## config.mk

```make
export PLATFORM = asap7
export DESIGN_NAME = cpu_control_flat
export DESIGN_NICKNAME = d
export VERILOG_FILES = /design/src/rtl/cpu_control_pkg.sv /design/src/rtl/cpu_control_if.sv /design/src/rtl/cpu_control_regfile.sv /design/src/rtl/cpu_control.sv /design/src/flat_wrapper.sv
export SDC_FILE = /design/constraint.sdc
export NUM_CORES = 1
export LEC_CHECK = 0
export ABC_AREA = 0
export ABC_CLOCK_PERIOD_IN_PS = 600
export BUFFER_PORTS_ARGS = -buffer_cell BUFx2_ASAP7_75t_R
export CELL_PAD_IN_SITES_DETAIL_PLACEMENT = 0
export CELL_PAD_IN_SITES_GLOBAL_PLACEMENT = 1
export CORE_MARGIN = 0.5
export CORE_UTILIZATION = 44
export CORNER = WC
export DETAILED_ROUTE_END_ITERATION = 7
export PLACE_DENSITY_LB_ADDON = 0.1
export SYNTH_ARGS = -nofsm -noshare
export SYNTH_HDL_FRONTEND = slang
export SYNTH_HIERARCHICAL = 1
export SYNTH_MINIMUM_KEEP_SIZE = 0
export SYNTH_SLANG_ARGS = --single-unit
```

## constraint.sdc

```tcl
# times in ps, capacitances in fF
create_clock -name clk -period 600 [get_ports clk]
set_input_delay 90 -clock clk [delete_from_list [all_inputs] [get_ports clk]]
set_output_delay 90 -clock clk [all_outputs]
set_load 1 [all_outputs]
```

## src/rtl/cpu_control_pkg.sv

```systemverilog
// cpu_control_pkg
// Shared definitions for the hiddenCPU controller: opcode constants, FSM
// state encodings and the layout of the instruction word fields.
// No ports; imported by the interface, the register file and the top.

package cpu_control_pkg;

   // Width of an instruction / immediate word fetched from program memory
   localparam int INSTR_W = 8;

   // The decoded fields (op, rd, rs) occupy instr[7:2]; instr[1:0] is ignored
   localparam int FIELD_HI = 7;
   localparam int FIELD_LO = 2;

   localparam logic [1:0] OP_ADD   = 2'b00;
   localparam logic [1:0] OP_SUB   = 2'b01;
   localparam logic [1:0] OP_XOR   = 2'b10;
   localparam logic [1:0] OP_MOVBR = 2'b11;

   typedef enum logic [2:0] {
      S_IDLE,
      S_FETCH,
      S_WAIT,
      S_EXEC,
      S_IMM_WAIT
   } state_t;

   // Packed in instruction-bit order: op = [7:6], rd = [5:4], rs = [3:2]
   typedef struct packed {
      logic [1:0] op;
      logic [1:0] rd;
      logic [1:0] rs;
   } instr_t;

   function automatic instr_t decode(input logic [FIELD_HI:FIELD_LO] fields);
      return instr_t'(fields);
   endfunction

endpackage

```

## src/rtl/cpu_control_if.sv

```systemverilog
// cpu_control_if
// Bundles the instruction-memory handshake and the ALU connection of the
// hiddenCPU controller.
//   master : controller side (drives imem_req/addr and the ALU operands)
//   slave  : memory + ALU side (drives imem_valid/data and ALU results)
// Parameter PC_W sets the fetch address width.

interface cpu_control_if
   import cpu_control_pkg::*;
#(
   parameter int PC_W = 8
);

   logic               imem_req;
   logic [PC_W-1:0]    imem_addr;
   logic               imem_valid;
   logic [INSTR_W-1:0] imem_data;

   logic [1:0]         alu_opcode;
   logic [3:0]         alu_addrs;
   logic [7:0]         alu_din0;
   logic [7:0]         alu_din1;
   logic [7:0]         alu_dout;
   logic               alu_carry;
   logic               alu_borrow;
   logic               alu_bcf;
   logic               alu_bbf;
   logic               alu_buc;
   logic               alu_toggle;

   modport master (
      output imem_req, imem_addr, alu_opcode, alu_addrs, alu_din0, alu_din1,
      input  imem_valid, imem_data, alu_dout, alu_carry, alu_borrow,
             alu_bcf, alu_bbf, alu_buc, alu_toggle
   );

   modport slave (
      input  imem_req, imem_addr, alu_opcode, alu_addrs, alu_din0, alu_din1,
      output imem_valid, imem_data, alu_dout, alu_carry, alu_borrow,
             alu_bcf, alu_bbf, alu_buc, alu_toggle
   );

endinterface

```

## src/rtl/cpu_control_regfile.sv

```systemverilog
// cpu_control_regfile
// 4x8 register file with two combinational read ports and one synchronous
// write port. R0-R2 are internal; R3 is memory-mapped I/O: reads return
// io_in, writes land in the io_out register.
// Ports:
//   clk, rst          clock, synchronous active-high reset (clears R0-R2, io_out)
//   raddr0/rdata0     read port 0
//   raddr1/rdata1     read port 1
//   we/waddr/wdata    write port
//   io_in, io_out     external input / output register behind R3

module cpu_control_regfile
   import cpu_control_pkg::*;
(
   input  logic       clk,
   input  logic       rst,
   input  logic [1:0] raddr0,
   output logic [7:0] rdata0,
   input  logic [1:0] raddr1,
   output logic [7:0] rdata1,
   input  logic       we,
   input  logic [1:0] waddr,
   input  logic [7:0] wdata,
   input  logic [7:0] io_in,
   output logic [7:0] io_out
);

   logic [7:0] r0;
   logic [7:0] r1;
   logic [7:0] r2;

   // Write port; address 3 is the output port rather than a storage cell
   always_ff @(posedge clk) begin
      if (rst) begin
         r0     <= 8'h00;
         r1     <= 8'h00;
         r2     <= 8'h00;
         io_out <= 8'h00;
      end else if (we) begin
         case (waddr)
            2'd0:    r0     <= wdata;
            2'd1:    r1     <= wdata;
            2'd2:    r2     <= wdata;
            default: io_out <= wdata;
         endcase
      end
   end

   // Read port 0; R3 reads the live external input
   always_comb begin
      rdata0 = io_in;
      case (raddr0)
         2'd0:    rdata0 = r0;
         2'd1:    rdata0 = r1;
         2'd2:    rdata0 = r2;
         default: rdata0 = io_in;
      endcase
   end

   // Read port 1, same mapping as port 0
   always_comb begin
      rdata1 = io_in;
      case (raddr1)
         2'd0:    rdata1 = r0;
         2'd1:    rdata1 = r1;
         2'd2:    rdata1 = r2;
         default: rdata1 = io_in;
      endcase
   end

endmodule

```

## src/rtl/cpu_control.sv

```systemverilog
// cpu_control
// Fetch/decode/sequencing controller of the hiddenCPU core. Fetches 8-bit
// instructions over a req/valid handshake, owns the PC, the register file
// and the carry/borrow flags, drives the combinational ALU and acts on its
// results and branch/toggle requests.
// Ports:
//   clk, rst     clock, synchronous active-high reset
//   run          1 = keep fetching; 0 = park in IDLE at the next fetch
//   bus          cpu_control_if.master: imem handshake + ALU connection
//   io_in        external input, read as R3
//   io_out       external output register, written as R3
//   toggle_pin   output inverted by the ALU toggle request
//   pc           current program counter (debug)

module cpu_control
   import cpu_control_pkg::*;
#(
   parameter int              PC_W     = 8,
   parameter logic [PC_W-1:0] RESET_PC = '0
)
(
   input  logic              clk,
   input  logic              rst,
   input  logic              run,
   cpu_control_if.master     bus,
   input  logic [7:0]        io_in,
   output logic [7:0]        io_out,
   output logic              toggle_pin,
   output logic [PC_W-1:0]   pc
);

   state_t          state;
   instr_t          ir;
   logic            carry_flag;
   logic            borrow_flag;
   logic            br_buc;
   logic            br_bcf;
   logic            br_bbf;
   logic            imem_req_q;
   logic [PC_W-1:0] imem_addr_q;

   logic            is_movbr;
   logic            branch_req;
   logic            reg_we;
   logic            imm_taken;
   logic [1:0]      raddr0;
   logic [7:0]      rdata0;
   logic [7:0]      rdata1;
   logic [PC_W-1:0] pc_plus1;
   logic [PC_W-1:0] pc_plus2;

   assign is_movbr   = (ir.op == OP_MOVBR);
   assign branch_req = is_movbr && (bus.alu_bcf || bus.alu_bbf || bus.alu_buc);

   // Any branch or toggle request suppresses the mov write-back
   assign reg_we = (state == S_EXEC) && !(is_movbr && (branch_req || bus.alu_toggle));

   // mov/branch reads its single source through port 0
   assign raddr0 = is_movbr ? ir.rs : ir.rd;

   assign pc_plus1 = pc + PC_W'(1);
   assign pc_plus2 = pc + PC_W'(2);

   assign bus.imem_req   = imem_req_q;
   assign bus.imem_addr  = imem_addr_q;
   assign bus.alu_opcode = ir.op;
   assign bus.alu_addrs  = {ir.rd, ir.rs};
   assign bus.alu_din0   = rdata0;
   assign bus.alu_din1   = is_movbr ? 8'h00 : rdata1;

   // Branch resolution uses the requests latched in EXEC, buc > bcf > bbf
   always_comb begin
      imm_taken = 1'b0;
      if (br_buc) begin
         imm_taken = 1'b1;
      end else if (br_bcf) begin
         imm_taken = carry_flag;
      end else if (br_bbf) begin
         imm_taken = borrow_flag;
      end
   end

   cpu_control_regfile u_regfile (
      .clk    (clk),
      .rst    (rst),
      .raddr0 (raddr0),
      .rdata0 (rdata0),
      .raddr1 (ir.rs),
      .rdata1 (rdata1),
      .we     (reg_we),
      .waddr  (ir.rd),
      .wdata  (bus.alu_dout),
      .io_in  (io_in),
      .io_out (io_out)
   );

   // Sequencer: imem_req/imem_addr are registered, so the request becomes
   // visible in WAIT/IMM_WAIT and drops in the cycle after valid is taken
   always_ff @(posedge clk) begin
      if (rst) begin
         state       <= S_FETCH;
         pc          <= RESET_PC;
         ir          <= '0;
         carry_flag  <= 1'b0;
         borrow_flag <= 1'b0;
         br_buc      <= 1'b0;
         br_bcf      <= 1'b0;
         br_bbf      <= 1'b0;
         toggle_pin  <= 1'b0;
         imem_req_q  <= 1'b0;
         imem_addr_q <= RESET_PC;
      end else begin
         case (state)
            S_IDLE: begin
               if (run) begin
                  state <= S_FETCH;
               end
            end

            S_FETCH: begin
               if (run) begin
                  imem_req_q  <= 1'b1;
                  imem_addr_q <= pc;
                  state       <= S_WAIT;
               end else begin
                  state <= S_IDLE;
               end
            end

            S_WAIT: begin
               if (bus.imem_valid) begin
                  ir         <= decode(bus.imem_data[FIELD_HI:FIELD_LO]);
                  imem_req_q <= 1'b0;
                  state      <= S_EXEC;
               end
            end

            S_EXEC: begin
               if (is_movbr && bus.alu_toggle) begin
                  toggle_pin <= ~toggle_pin;
               end
               if (branch_req) begin
                  br_buc      <= bus.alu_buc;
                  br_bcf      <= bus.alu_bcf;
                  br_bbf      <= bus.alu_bbf;
                  imem_req_q  <= 1'b1;
                  imem_addr_q <= pc_plus1;
                  state       <= S_IMM_WAIT;
               end else begin
                  case (ir.op)
                     OP_ADD:  carry_flag  <= bus.alu_carry;
                     OP_SUB:  borrow_flag <= bus.alu_borrow;
                     OP_XOR:  ;
                     default: ;
                  endcase
                  pc    <= pc_plus1;
                  state <= S_FETCH;
               end
            end

            S_IMM_WAIT: begin
               if (bus.imem_valid) begin
                  imem_req_q <= 1'b0;
                  pc         <= imm_taken ? PC_W'(bus.imem_data) : pc_plus2;
                  state      <= S_FETCH;
               end
            end

            default: begin
               imem_req_q <= 1'b0;
               state      <= S_FETCH;
            end
         endcase
      end
   end

endmodule

```

## src/flat_wrapper.sv

```systemverilog
// flat-port wrapper written by rule: the top's interface ports become plain ports
module cpu_control_flat import cpu_control_pkg::*;
#(
   parameter int              PC_W     = 8,
   parameter logic [PC_W-1:0] RESET_PC = '0
)
  (clk, rst, run, io_in, io_out, toggle_pin, pc, bus_imem_req, bus_imem_addr, bus_alu_opcode, bus_alu_addrs, bus_alu_din0, bus_alu_din1, bus_imem_valid, bus_imem_data, bus_alu_dout, bus_alu_carry, bus_alu_borrow, bus_alu_bcf, bus_alu_bbf, bus_alu_buc, bus_alu_toggle);
  cpu_control_if #(.PC_W(PC_W)) bus_i ();
  input  logic clk;
  input  logic rst;
  input  logic run;
  input  logic [7:0] io_in;
  output logic [7:0] io_out;
  output logic toggle_pin;
  output logic [PC_W-1:0] pc;
  output wire logic [$bits(bus_i.imem_req)-1:0] bus_imem_req;
  output wire logic [$bits(bus_i.imem_addr)-1:0] bus_imem_addr;
  output wire logic [$bits(bus_i.alu_opcode)-1:0] bus_alu_opcode;
  output wire logic [$bits(bus_i.alu_addrs)-1:0] bus_alu_addrs;
  output wire logic [$bits(bus_i.alu_din0)-1:0] bus_alu_din0;
  output wire logic [$bits(bus_i.alu_din1)-1:0] bus_alu_din1;
  input wire logic [$bits(bus_i.imem_valid)-1:0] bus_imem_valid;
  input wire logic [$bits(bus_i.imem_data)-1:0] bus_imem_data;
  input wire logic [$bits(bus_i.alu_dout)-1:0] bus_alu_dout;
  input wire logic [$bits(bus_i.alu_carry)-1:0] bus_alu_carry;
  input wire logic [$bits(bus_i.alu_borrow)-1:0] bus_alu_borrow;
  input wire logic [$bits(bus_i.alu_bcf)-1:0] bus_alu_bcf;
  input wire logic [$bits(bus_i.alu_bbf)-1:0] bus_alu_bbf;
  input wire logic [$bits(bus_i.alu_buc)-1:0] bus_alu_buc;
  input wire logic [$bits(bus_i.alu_toggle)-1:0] bus_alu_toggle;
  assign bus_imem_req = bus_i.imem_req;
  assign bus_imem_addr = bus_i.imem_addr;
  assign bus_alu_opcode = bus_i.alu_opcode;
  assign bus_alu_addrs = bus_i.alu_addrs;
  assign bus_alu_din0 = bus_i.alu_din0;
  assign bus_alu_din1 = bus_i.alu_din1;
  assign bus_i.imem_valid = bus_imem_valid;
  assign bus_i.imem_data = bus_imem_data;
  assign bus_i.alu_dout = bus_alu_dout;
  assign bus_i.alu_carry = bus_alu_carry;
  assign bus_i.alu_borrow = bus_alu_borrow;
  assign bus_i.alu_bcf = bus_alu_bcf;
  assign bus_i.alu_bbf = bus_alu_bbf;
  assign bus_i.alu_buc = bus_alu_buc;
  assign bus_i.alu_toggle = bus_alu_toggle;
  cpu_control #(.PC_W(PC_W), .RESET_PC(RESET_PC)) u_core (.clk(clk), .rst(rst), .run(run), .bus(bus_i), .io_in(io_in), .io_out(io_out), .toggle_pin(toggle_pin), .pc(pc));
endmodule
```

; ---- Yosys cells after proc, flatten, opt, wreduce, memory -nomap -nowiden
; Index checks and enable logic that the tools add are counted.
; Widths: inputs -> output; s select.
[classes]
addsub = 2
eq_ne = 19
n_mux = 24
bitwise_logic = 4
n_reduce_logical = 30
[op_table]
columns = operator, n
row1 = $mux 8, 6
row2 = $pmux 8 s3, 2
row3 = $pmux 8 s2, 2
row4 = $pmux 3 s5, 1
row5 = $reduce_and 3->1, 5
row6 = $reduce_and 2->1, 7
row7 = $mux 3, 4
row8 = $ne 2x2->1 const B, 5
row9 = $add 8x1->8 const B, 1
row10 = $add 8x2->8 const B, 1
row11 = $eq 2x1->1 const B, 4
row12 = $eq 2x2->1 const B, 4
row13 = $logic_not 2->1, 4
row14 = $eq 3x2->1 const B, 2
row15 = $mux 1, 6
row16 = $logic_and 1x1->1, 4
row17 = $mux 2, 2
row18 = $ne 2x1->1 const B, 2
row19 = $not 1->1, 4
row20 = $pmux 1 s4, 1
row21 = $reduce_and 4->1, 1
row22 = $reduce_bool 2->1, 2
row23 = $eq 3x1->1 const B, 1
row24 = $eq 3x3->1 const B, 1
row25 = 5 further kinds, 7
[word_totals]
register_bits = 64
inputBits = 34
elab_cells = 96

; ---- Depth between registers and ports, before layout
; Gate-level depths: netlist (run 1).
[depth]
word_depth = 8
mapped_depth = 10
mapped_depth_nobuf = 7

; ---- Hierarchy
; The synthesis (run 1) kept the hierarchy.
[modules_own_cells]
columns = mod, instances, cells_each, area_per_inst_um2, seq_area_each_um2
row1 = cpu_control, 1, 271, 31.012, 9.331
row2 = cpu_control_regfile, 1, 261, 30.326, 9.331

; ---- Worst setup path before layout (run 1)
; No wires, ideal clock.
[synth_timing]
path_kind = register to register
start = reg u_core.state[0]
end = reg u_core.u_regfile.r2[0]
setup_time_ps = 26.9
arrival_time_ps = 490.1
path_slack_ps = 83.1
path_stages_with_launch = 11
path_cell_list = DFFHQNx1 INVx1 AND3x1 BUFx3 AND2x2 OA21x2 BUFx3 NAND2x2 NOR2x1 OA211x2 BUFx6f
[synth_via]
elab_chain_cells = 3
[synth_lines]
columns = item, line_no
row1 = "start, declared", cpu_control.sv:32  ; state_t state;
row2 = "start signal, assigned", cpu_control.sv:101  ; state <= S_FETCH;
row3 = "start signal, assigned", cpu_control.sv:116  ; state <= S_FETCH;
row4 = "start signal, assigned", cpu_control.sv:124  ; state <= S_WAIT;
row5 = $eq 3x2->1, cpu_control.sv:56  ; assign reg_we = (state == S_EXEC) && !(is_movbr && (branch_req || bus.alu_toggle));
row6 = $logic_and 1x1->1, cpu_control.sv:56
row7 = net u_core.reg_we, cpu_control.sv:44  ; logic reg_we;
row8 = $reduce_and 2->1 (no line), --
row9 = "end signal, assigned", cpu_control_regfile.sv:43  ; 2'd2: r2 <= wdata;
row10 = "end, declared", cpu_control_regfile.sv:30  ; logic [7:0] r2;
; The timed path passes the listed nets, and every way through them passes these cells.
; A chain may end at the register's enable or synchronous reset.

; ---- Final worst setup path (run 1)
[layout_timing]
start = reg u_core.ir (netlist bit u_core/bus.alu_opcode[1])
end = out bus_alu_din0[2]
[layout_via]
elab_chain_cells = 4
word_cells_on_any_way = 6
classes_between = eq/ne (3) / mux (2) / reduce/logical (1)
[layout_lines]
columns = item, line_no
row1 = "start, declared", cpu_control.sv:33  ; instr_t ir;
row2 = "start signal, assigned", cpu_control.sv:132  ; ir <= decode(bus.imem_data[FIELD_HI:FIELD_LO]);
row3 = $eq 2x2->1 *, cpu_control.sv:52  ; assign is_movbr = (ir.op == OP_MOVBR);
row4 = $mux 2 *, cpu_control.sv:59  ; assign raddr0 = is_movbr ? ir.rs : ir.rd;
row5 = net u_core.raddr0[1], cpu_control.sv:46  ; logic [1:0] raddr0;
row6 = $eq 2x2->1 (tied with other cells), cpu_control_regfile.sv:52  ; case (raddr0)
row7 = $pmux 8 s3 *, cpu_control_regfile.sv:52
row8 = "end, declared", flat_wrapper.sv:20  ; output wire logic [$bits(bus_i.alu_din0)-1:0] bus_alu_din0;
; The timed path passes the listed nets; every way through them passes the cells marked *.

==> metrics.cfg, run 1 <==
[run_status]
outcome=complete, no violations

[power]
p_seq_frac=0.488
leakage_nw=917.6
combPwrFrac=0.198
internal_power_mw=0.1603
p_total_mw=0.2193
power_frac_clock=0.314
powerDensity_nw_per_um2=3357
p_sw_mw=0.05809
ir_worst_vdd_mv=1.241
sw_frac_of_total=0.2648

[synth]
synth-async-reset-ratio=0
synth_cell_type_count=32
synth-seq-cells=64
syn_inst=532
synth.avg_cell_area_sq_um=0.1153
ys_seq_area_frac=0.3043
yosysTopAreaCellShare=0.3043
netlist_area_sq_um=61.34
yosys_most_used_dff=DFFHQNx1
yosys-top-cells-area=DFFHQNx1 30%, OA211x2 12%, AO21x1 10%
yosys_warnings=34
syn_nets=566
yosysTopAreaCell=DFFHQNx1

[setup_path]
r2r_setup_slack_ps=71
endpoint_kind=output pin
path_cells=NOR2x2 -> NAND2x1 -> OA21x2 -> BUFx3 -> NAND2x1 -> OA211x2 -> AO21x1 -> BUFx2
cp.required_ps=510
arrival_ps=482
worstSetupPathType=reg -> out
max_stage_delay_ps=96
cp_common_cell=NAND2x1
crit_path_top_delay_cell=DFFHQNx1
worstPathMaxFanout=12
crit_path_start_kind=flip-flop
r2r_start=u_core/state[0]$_SDFFE_PP1P_
worstReg2RegEnd=u_core/u_regfile/r1[6]$_SDFFE_PP0P_
reg2reg_depth=7

[detailed_routing]
drtAntennaViolNets=0
vias=4582
drc=0
via_per_inst=7.071
wl_per_cell_microns=1.985
first_pass_iters=4
routed_wl_microns=1286
drt_iter0_markers=172

[sta]
tns_ps=0
setup_viol=0
maxSlewViolCount=0
holdWs_ps=45.63
timing.final.hold_violations=0
rsz0062_at_grt=no
maxSlewHeadroom=0.1926
fin_crit_ps=572.3
tightestPinTransition_ps=258.4
min_period_over_period=0.9538
clock_skew_ps=5.638
max_freq_mhz=1747
fin_ws_ps=27.72

[final_layout]
finalCoreUtilization=0.4802
area_delta_synth_final_pct=6.513
fill_cells=779
drive_above_1_share=0.3843
fin_nets=591
layout_common_cells=93 x BUFx2, 73 x AO21x1, 64 x DFFHQNx1
multi_input_area_sq_um=32.99
antenna_cells=0
final_common_cell=BUFx2
regArea_sq_um=18.66
final_area_sq_um=65.33
layout.cells.non_filler=648

[global_route]
grt_use_total=0.09696
grt.overflow.total=0
grt_max_degree=34
grt_pass1_wl_microns=2005
first_global_vias=3938

[die]
io_pins=82
start_util=0.4509
die_h_microns=12.81
die_x_microns=12.81
core_area_sq_um=136.0
die-area_sq_um=164.0
row_count=43

[placement]
hpwl_microns=949.4
io_buffers=81
dpl_cell_area_sq_um=63.41
dpl.cell_count=629
place.gp.congestion=0.5387
place_ws_ps=47.41

[cts]
clk_latency_ps=91
cts_root_buf=BUFx4
cts.sinks=64
cts_tree=built
htree_levels=3
ctsHoldBuffers=0
cts_buffers=9
clk_path_buf_depth=2
clk_pin_slew_ps=33

[flow_run]
maxCapViolCount=0

[hold_path]
hold_end=u_core/carry_flag$_SDFFE_PP0P_
holdPathStages=2
hold_start=bus_alu_carry
min_path_type=in -> reg

==> flip-flops by register name, summed over array words and instances, names as in the netlist <==
signal,flops
u_core/borrow_flag,1
u_core/br_buc,1
u_core/u_regfile/r0,8
u_core/toggle_pin,1
u_core/carry_flag,1
u_core/u_regfile/r1,8
u_core/state,3
u_core/pc,8
u_core/bus.imem_req,1
u_core/bus.alu_addrs,4
u_core/bus.imem_addr,8
u_core/br_bcf,1
u_core/u_regfile/io_out,8
u_core/u_regfile/r2,8
u_core/br_bbf,1
u_core/bus.alu_opcode,2
==> timing repair <==
| action | in CTS | in global routing |
|---|---|---|
| pin swaps | 0 | 0 |
| setup endpoints to repair | 8 | 15 |
| gates resized for setup | 1 | 2 |
| setup buffers | 3 | 0 |
| gates cloned | 0 | 0 |
==> worst max-delay path: cells and delay by family, from the launching register on <==
| family | cells | cell delay [ps] |
|---|---|---|
| AOI/OAI and AO/OA | 3 | 131 |
| buffers and inverters | 2 | 78 |
| DFF | 1 | 96 |
| and+or+nand+nor | 3 | 83 |
==> power by group through the flow <==
stage | combinational (mW) | sequential (mW) | clock, mW
2_1_floorplan | 0.0356 | 0.110 | 0
3_3_place_gp | 0.0431 | 0.111 | 0
3_5_place_dp | 0.0432 | 0.111 | 0
4_1_cts | 0.0436 | 0.107 | 0.0699
5_1_grt | 0.0458 | 0.107 | 0.0732
6_report | 0.0435 | 0.107 | 0.0689
==> cell families (layout without fill, tap and decap cells) <==
| logic type | Yosys count | after routing | synth area share |
|---|---|---|---|
| AOI/OAI and AO/OA | 164 | 164 | 0.2800 |
| and+or+nand+nor | 154 | 154 | 0.2308 |
| buffers and inverters | 140 | 170 | 0.1588 |
| DFF | 64 | 64 | 0.3043 |
| xor gates and xnor gates | 10 | 10 | 0.02615 |
==> synthesized netlist by cell type, drive strengths merged (9+ instances only) <==
cell type and number:
DFFHQN 64, AO21 73, OR3 19, INV 62
NAND2 47, AND2 14, OA211 63, BUF 78
AND3 13, NOR2 33, OR4 10, XNOR2 9
==> layout make-up <==
| type | instances | share of cell area |
|---|---|---|
| Clock buffer | 14 | 0.02232 |
| Clock inverter | 2 | 0.002232 |
| Inverter | 62 | 0.04240 |
| Multi-Input combinational cell | 328 | 0.5050 |
| Sequential cell | 64 | 0.2857 |
| Tap cell | 86 | 0.03838 |
| Timing Repair Buffer | 92 | 0.1040 |
==> worst max-delay path by stage <==
stage,startpoint,cells past startpoint,to
3_3_place_gp,u_core/bus.alu_opcode[0]$_SDFFE_PP0P_,8,bus_alu_din0[5]
2_1_floorplan,u_core/state[0]$_SDFFE_PP1P_,10,u_core/u_regfile/r2[0]$_SDFFE_PP0P_
5_1_grt,u_core/bus.alu_opcode[1]$_SDFFE_PP0P_,8,bus_alu_din0[6]
3_5_place_dp,u_core/bus.alu_opcode[0]$_SDFFE_PP0P_,8,bus_alu_din0[7]
6_report,u_core/bus.alu_opcode[1]$_SDFFE_PP0P_,8,bus_alu_din0[2]
4_1_cts,u_core/bus.alu_opcode[1]$_SDFFE_PP0P_,7,bus_alu_din0[1]
==> layer usage <==
layer	wire, microns	track usage	vias to the layer above
M1	-	-	1834
M2	669	0.2847	2441
M3	491	0.1416	261
M4	92	0.02520	46
M5	32	0.03069	0
M6	0	0	0
M7	0	0	-
(Power assumes the default switching activity.)
==> inputs of run 2 (changes only) <==
SYNTH_HIERARCHICAL = default   (was 1)
SYNTH_MINIMUM_KEEP_SIZE = default   (was 0)
==> run 2 against run 1 <==
  * Sequential share of layout area rose by 0.34 points
  * Worst setup slack worse by 10 ps
  * Cell area is 1.1% lower
  * Largest power group unchanged
==> metrics.cfg, run 2 <==
[setup_path]
worstPathMaxFanout=24
max_stage_delay_ps=123
path_delay_family=compound AO/OA/AOI/OAI gates
path_cells=NOR2x2 -> AO21x1 -> BUFx5 -> NAND2x1 -> OA211x2 -> AO21x1 -> BUFx2
arrival_ps=492
endpoint_kind=output pin
cp_num_buf_inv=2
crit_path_top_delay_cell=DFFHQNx2
worstSetupPathType=reg -> out
cp_common_cell=AO21x1
crit_path_start_kind=flip-flop
cp.required_ps=510

[final_layout]
final_common_cell=BUFx2
area_delta_synth_final_pct=2.167
drive_above_1_share=0.4541
antenna_cells=0
layout.cells.non_filler=643
fin_nets=585
layout_common_cells=92 x BUFx2, 77 x OA211x2, 65 x NAND2x1

[synth]
yosys_warnings=1
yosysMostFrequentCell=OA211x2
synth_cell_type_count=37
synth-seq-cells=64
ys_seq_area_frac=0.2951
netlist_area_sq_um=63.25
synth-async-reset-ratio=0
yosysTopAreaCellShare=0.2951
yosys-top-cells-area=DFFHQNx1 30%, OA211x2 14%, NAND2x1 9.0%
syn_inst=545
syn_nets=579
synthTopCellsByCount=77 x OA211x2, 65 x INVx1, 65 x NAND2x1
synth.avg_cell_area_sq_um=0.1161
yosysTopAreaCell=DFFHQNx1
yosys_most_used_dff=DFFHQNx1

[detailed_routing]
vias=4586
wl_m4_microns=110
wl_per_cell_microns=2.023
routed_wl_microns=1301
via_per_inst=7.132
wl_m2_microns=639
top_layer=M5
first_pass_iters=4
m3WireLength_microns=519
drc=0
drt_iter0_markers=131
drtAntennaViolNets=0

[sta]
max_freq_mhz=1717
clock_skew_ps=6.482
min_period_over_period=0.9706
setup_viol=0
fin_crit_ps=582.4
rsz0062_at_grt=no
tns_ps=0
tightestPinTransition_ps=255.2
timing.final.hold_violations=0
maxSlewViolCount=0
maxSlewHeadroom=0.2024

[cts]
clk_pin_slew_ps=32
cts_buffers=9
clk_path_buf_depth=2
cts.sinks=64
ctsHoldBuffers=0
cts_root_buf=BUFx4
cts_tree=built
clk_latency_ps=91
htree_levels=3

[flow_run]
maxCapViolCount=0

[placement]
dpl.cell_count=625
place.gp.congestion=0.5611
io_buffers=81
hpwl_microns=941.1

[global_route]
grt_pass1_wl_microns=2004
grt.overflow.total=0
grt_max_degree=59
first_global_vias=3960
grt_use_total=0.09610

[die]
die-area_sq_um=168.7
core_area_sq_um=141.8
io_pins=82
die_x_microns=12.99
die_h_microns=12.99
start_util=0.4461
row_count=44

[run_status]
outcome=complete, no violations

[hold_path]
min_path_type=in -> reg

[power]
leakage_nw=929.9
powerDensity_nw_per_um2=3288
ir_worst_vdd_mv=0.8874

## run 2: changes by cell type in the layout (fill, tap and decap cells not counted), moves of 5 or more
cell     delta
AND5x1      -8
OA211x2    +14
OR3x1       -7
NAND2x1    +19
OAI21x1     +5
OR2x2       +5
NOR2x1     -26
INVx1       +5
AND2x2     +15
AO21x1     -25
OR4x1       -6
## run 2: per-stage QoR
stage          setup WS (ps)  area [sq um]  power, mW  utilization  hold slack, ps
2_1_floorplan          126.3         63.25     0.1470            -           95.22
3_3_place_gp           114.1         62.96     0.1534       0.4441           92.67
3_5_place_dp           107.3         62.96     0.1535       0.4441           94.47
4_1_cts                2.194         64.36     0.2138       0.4539           37.19
5_1_grt                1.794         64.62     0.2194       0.4558           35.29
6_report               17.63         64.62     0.2125       0.4558           38.58
## run 2: cells by family after synthesis
kind of cell               Yosys count  share of synthesized area
adders and majority gates            1                   0.002075
DFF                                 64                     0.2951
AOI/OAI and AO/OA                  158                     0.2732
xor gates and xnor gates             7                    0.01775
and+or+nand+nor                    153                     0.2190
buffers and inverters              162                     0.1929
## run 2: power breakdown
group          switching (mW)  internal [mW]  total, mW
logic                  0.0182         0.0217     0.0407
clock network          0.0351         0.0276     0.0627
registers             0.00418          0.105      0.109
## run 2: cell type report
class | instances | area [sq um]
multi-input cells | 319 | 32.38
fillers | 795 | 77.16
inverters | 66 | 2.916
clock buffers | 12 | 1.181
flip-flops and latches | 64 | 18.68
well taps | 88 | 2.566
clock inverters | 3 | 0.2187
repair buffers | 91 | 6.678
## run 2: path summary, 6_finish.rpt
check | start | to | slack (ps) | cells after the start
min | rst | u_core.state[2]$_SDFFE_PP0P_ | 39 | 2
max reg2reg | u_core.state[0]$_SDFFE_PP1P_ | u_core.pc[2]$_SDFFE_PP0P_ | 132 | 5
max | u_core.bus.alu_opcode[0]$_SDFFE_PP0P_ | bus_alu_din0[7] | 18 | 7
min reg2reg | u_core.bus.imem_req$_SDFFE_PP0P_ | u_core.bus.imem_req$_SDFFE_PP0P_ | 94 | 3
## run 2: metal layers
metal	track usage	vias to the layer above
M1	-	1801
M2	0.2742	2463
M3	0.1461	274
M4	0.02650	48
M5	0.02945	0
M6	0	0
M7	0	-
## run 2: timing repair
action                                  4_1_cts  5_1_grt
gates resized for setup                       0        3
endpoints found under the setup margin        0        8
setup buffers                                 0        3
==> inputs of run 3 (changes only) <==
--- a/config.mk
+++ b/config.mk
@@ -11,5 +11,4 @@
 export CELL_PAD_IN_SITES_DETAIL_PLACEMENT = 0
 export CELL_PAD_IN_SITES_GLOBAL_PLACEMENT = 1
-export CORE_MARGIN = 0.5
 export CORE_UTILIZATION = 44
 export CORNER = WC
==> constraint.sdc (replaced) <==
# times in ps, capacitances in fF
create_clock -name clk -period 600 [get_ports clk]
set_input_delay 0 -clock clk [delete_from_list [all_inputs] [get_ports clk]]
set_output_delay 0 -clock clk [all_outputs]
set_load 1 [all_outputs]
==> run 3 against run 2 <==
  * Sequential cell count unchanged
  * Count of clock-buffer cells in the layout unchanged
  * Clock power decreased by 5.3%
  * Via count increased by 3.4%
  * First-iteration DRC count increased by 7.6%
  * Register-to-register slack got worse by 30 ps
  * Largest cell class unchanged
==> metrics.cfg, run 3 (synthesis results as in run 2) <==
[run_status]
outcome=complete, no violations

[die]
die_x_microns=13.99
io_pins=82
row_count=44
start_util=0.4461
die-area_sq_um=195.7
core_area_sq_um=141.8
die_h_microns=13.99

[hold_path]
min_path_type=in -> reg

[cts]
cts_tree=built
cts_root_buf=BUFx4
cts.sinks=64
cts_resized=0
clk_pin_slew_ps=30
clk_latency_ps=90
htree_levels=3
cts_buffers=9
clk_path_buf_depth=2

[detailed_routing]
vias=4741
wl_m4_microns=132
first_pass_iters=4
drt_iter0_markers=141
wl_per_cell_microns=2.013
wl_m2_microns=654
via_per_inst=6.941
routed_wl_microns=1375
m3WireLength_microns=551
drc=0
drtAntennaViolNets=0

[power]
ir_worst_vdd_mv=0.7241
powerDensity_nw_per_um2=3155
leakage_nw=964.5

[sta]
max_freq_mhz=1869
tightestPinTransition_ps=264.5
maxSlewHeadroom=0.1734
timing.final.hold_violations=0
clock_skew_ps=5.307
setup_viol=0
min_period_over_period=0.8919
maxSlewViolCount=0
fin_crit_ps=535.1
rsz0062_at_grt=no
tns_ps=0

[final_layout]
final_area_sq_um=67.48
layout_common_cells=135 x BUFx2, 77 x OA211x2, 65 x NAND2x1
antenna_cells=0
fill_cells=754
drive_above_1_share=0.4891
fin_nets=627
final_common_cell=BUFx2
area_delta_synth_final_pct=6.685

[global_route]
grt_use_total=0.08661
first_global_vias=4231
grt.overflow.total=0
grt_pass1_wl_microns=2131
grt_max_degree=59

[setup_path]
cp.required_ps=600
crit_path_start_kind=flip-flop
worstSetupPathType=reg -> out
endpoint_kind=output pin
max_stage_delay_ps=120
arrival_ps=535
path_cells=NOR2x2 -> AO21x1 -> BUFx2 -> NAND2x1 -> OA211x2 -> AO21x1 -> BUFx2
worstPathMaxFanout=24
crit_path_top_delay_cell=DFFHQNx1

[placement]
place.gp.congestion=0.5558
hpwl_microns=974
io_buffers=81
dpl_cell_area_sq_um=62.80

[flow_run]
maxCapViolCount=0

run 3: cell types whose count changed in the layout (fill, tap and decap cells not counted):
cell      before  now
DFFHQNx2       1    0
DFFHQNx1      63   64
INVx3          3    1
BUFx5          1    0
BUFx2         92  135
run 3: worst paths after layout:
path | start | endpoint | slack [ps] | depth (start not counted)
setup reg to reg | u_core.state[1]$_SDFFE_PP0P_ | u_core.u_regfile.r2[5]$_SDFFE_PP0P_ | 102 | 4
hold reg to reg | u_core.bus.imem_req$_SDFFE_PP0P_ | u_core.bus.imem_req$_SDFFE_PP0P_ | 94 | 3
setup / recovery | u_core.bus.alu_opcode[0]$_SDFFE_PP0P_ | bus_alu_din0[2] | 65 | 7
hold / removal | bus_alu_toggle | u_core.toggle_pin$_SDFFE_PP0P_ | 7 | 4
run 3: where the power goes:
group / internal [mW] / switching [mW] / leakage [nW]
logic: 0.0244 / 0.0191 / 780
clock network: 0.0265 / 0.0329 / 19.7
registers: 0.105 / 0.00436 / 165
total: 0.156 / 0.0563 / 965
run 3: area by class of cell:
class                      count  area, sq um  share of cell area
clock inverter                 1      0.07290            0.001080
clock buffer                  12        1.181             0.01750
multi-input combinational    319        32.38              0.4799
inverter                      66        2.916             0.04322
sequential                    64        18.66              0.2766
timing repair buffer         133        9.696              0.1437
tap                           88        2.566             0.03803
run 3: timing repair:
| action | in CTS | in global routing |
|---|---|---|
| hold buffers | 46 | 1 |
| hold endpoints to repair | 53 | 1 |
| setup buffers | 0 | 0 |
run 3: worst max-delay path, delay by kind of cell, from the launching register on:
family | cells | cell delay [ps]
AOI/OAI and AO/OA | 3 | 134
buffers and inverters | 2 | 114
DFF | 1 | 120
and+or+nand+nor | 2 | 74
run 3: routing by layer:
layer  track usage  vias to the layer above  part of all wire
M3          0.1374                      274              0.40
M7               0                        -                 0
M4         0.02614                       48             0.096
M2          0.2384                     2536              0.48
M6               0                        0                 0
M1               -                     1883                 -
M5         0.02474                        0             0.027
run 3: per-stage QoR:
stage	setup WS, ps	hold slack [ps]	utilization	cells	power, mW
finish	64.86	7.213	0.4759	683	0.2129
detailed placement	109.6	48.93	0.4429	623	0.1534
global route	36.56	3.164	0.4759	683	0.2202
floorplan	137.3	35.28	-	545	0.1470
CTS	62.60	3.785	0.4754	682	0.2139
global placement	116.3	48.16	0.4429	623	0.1532
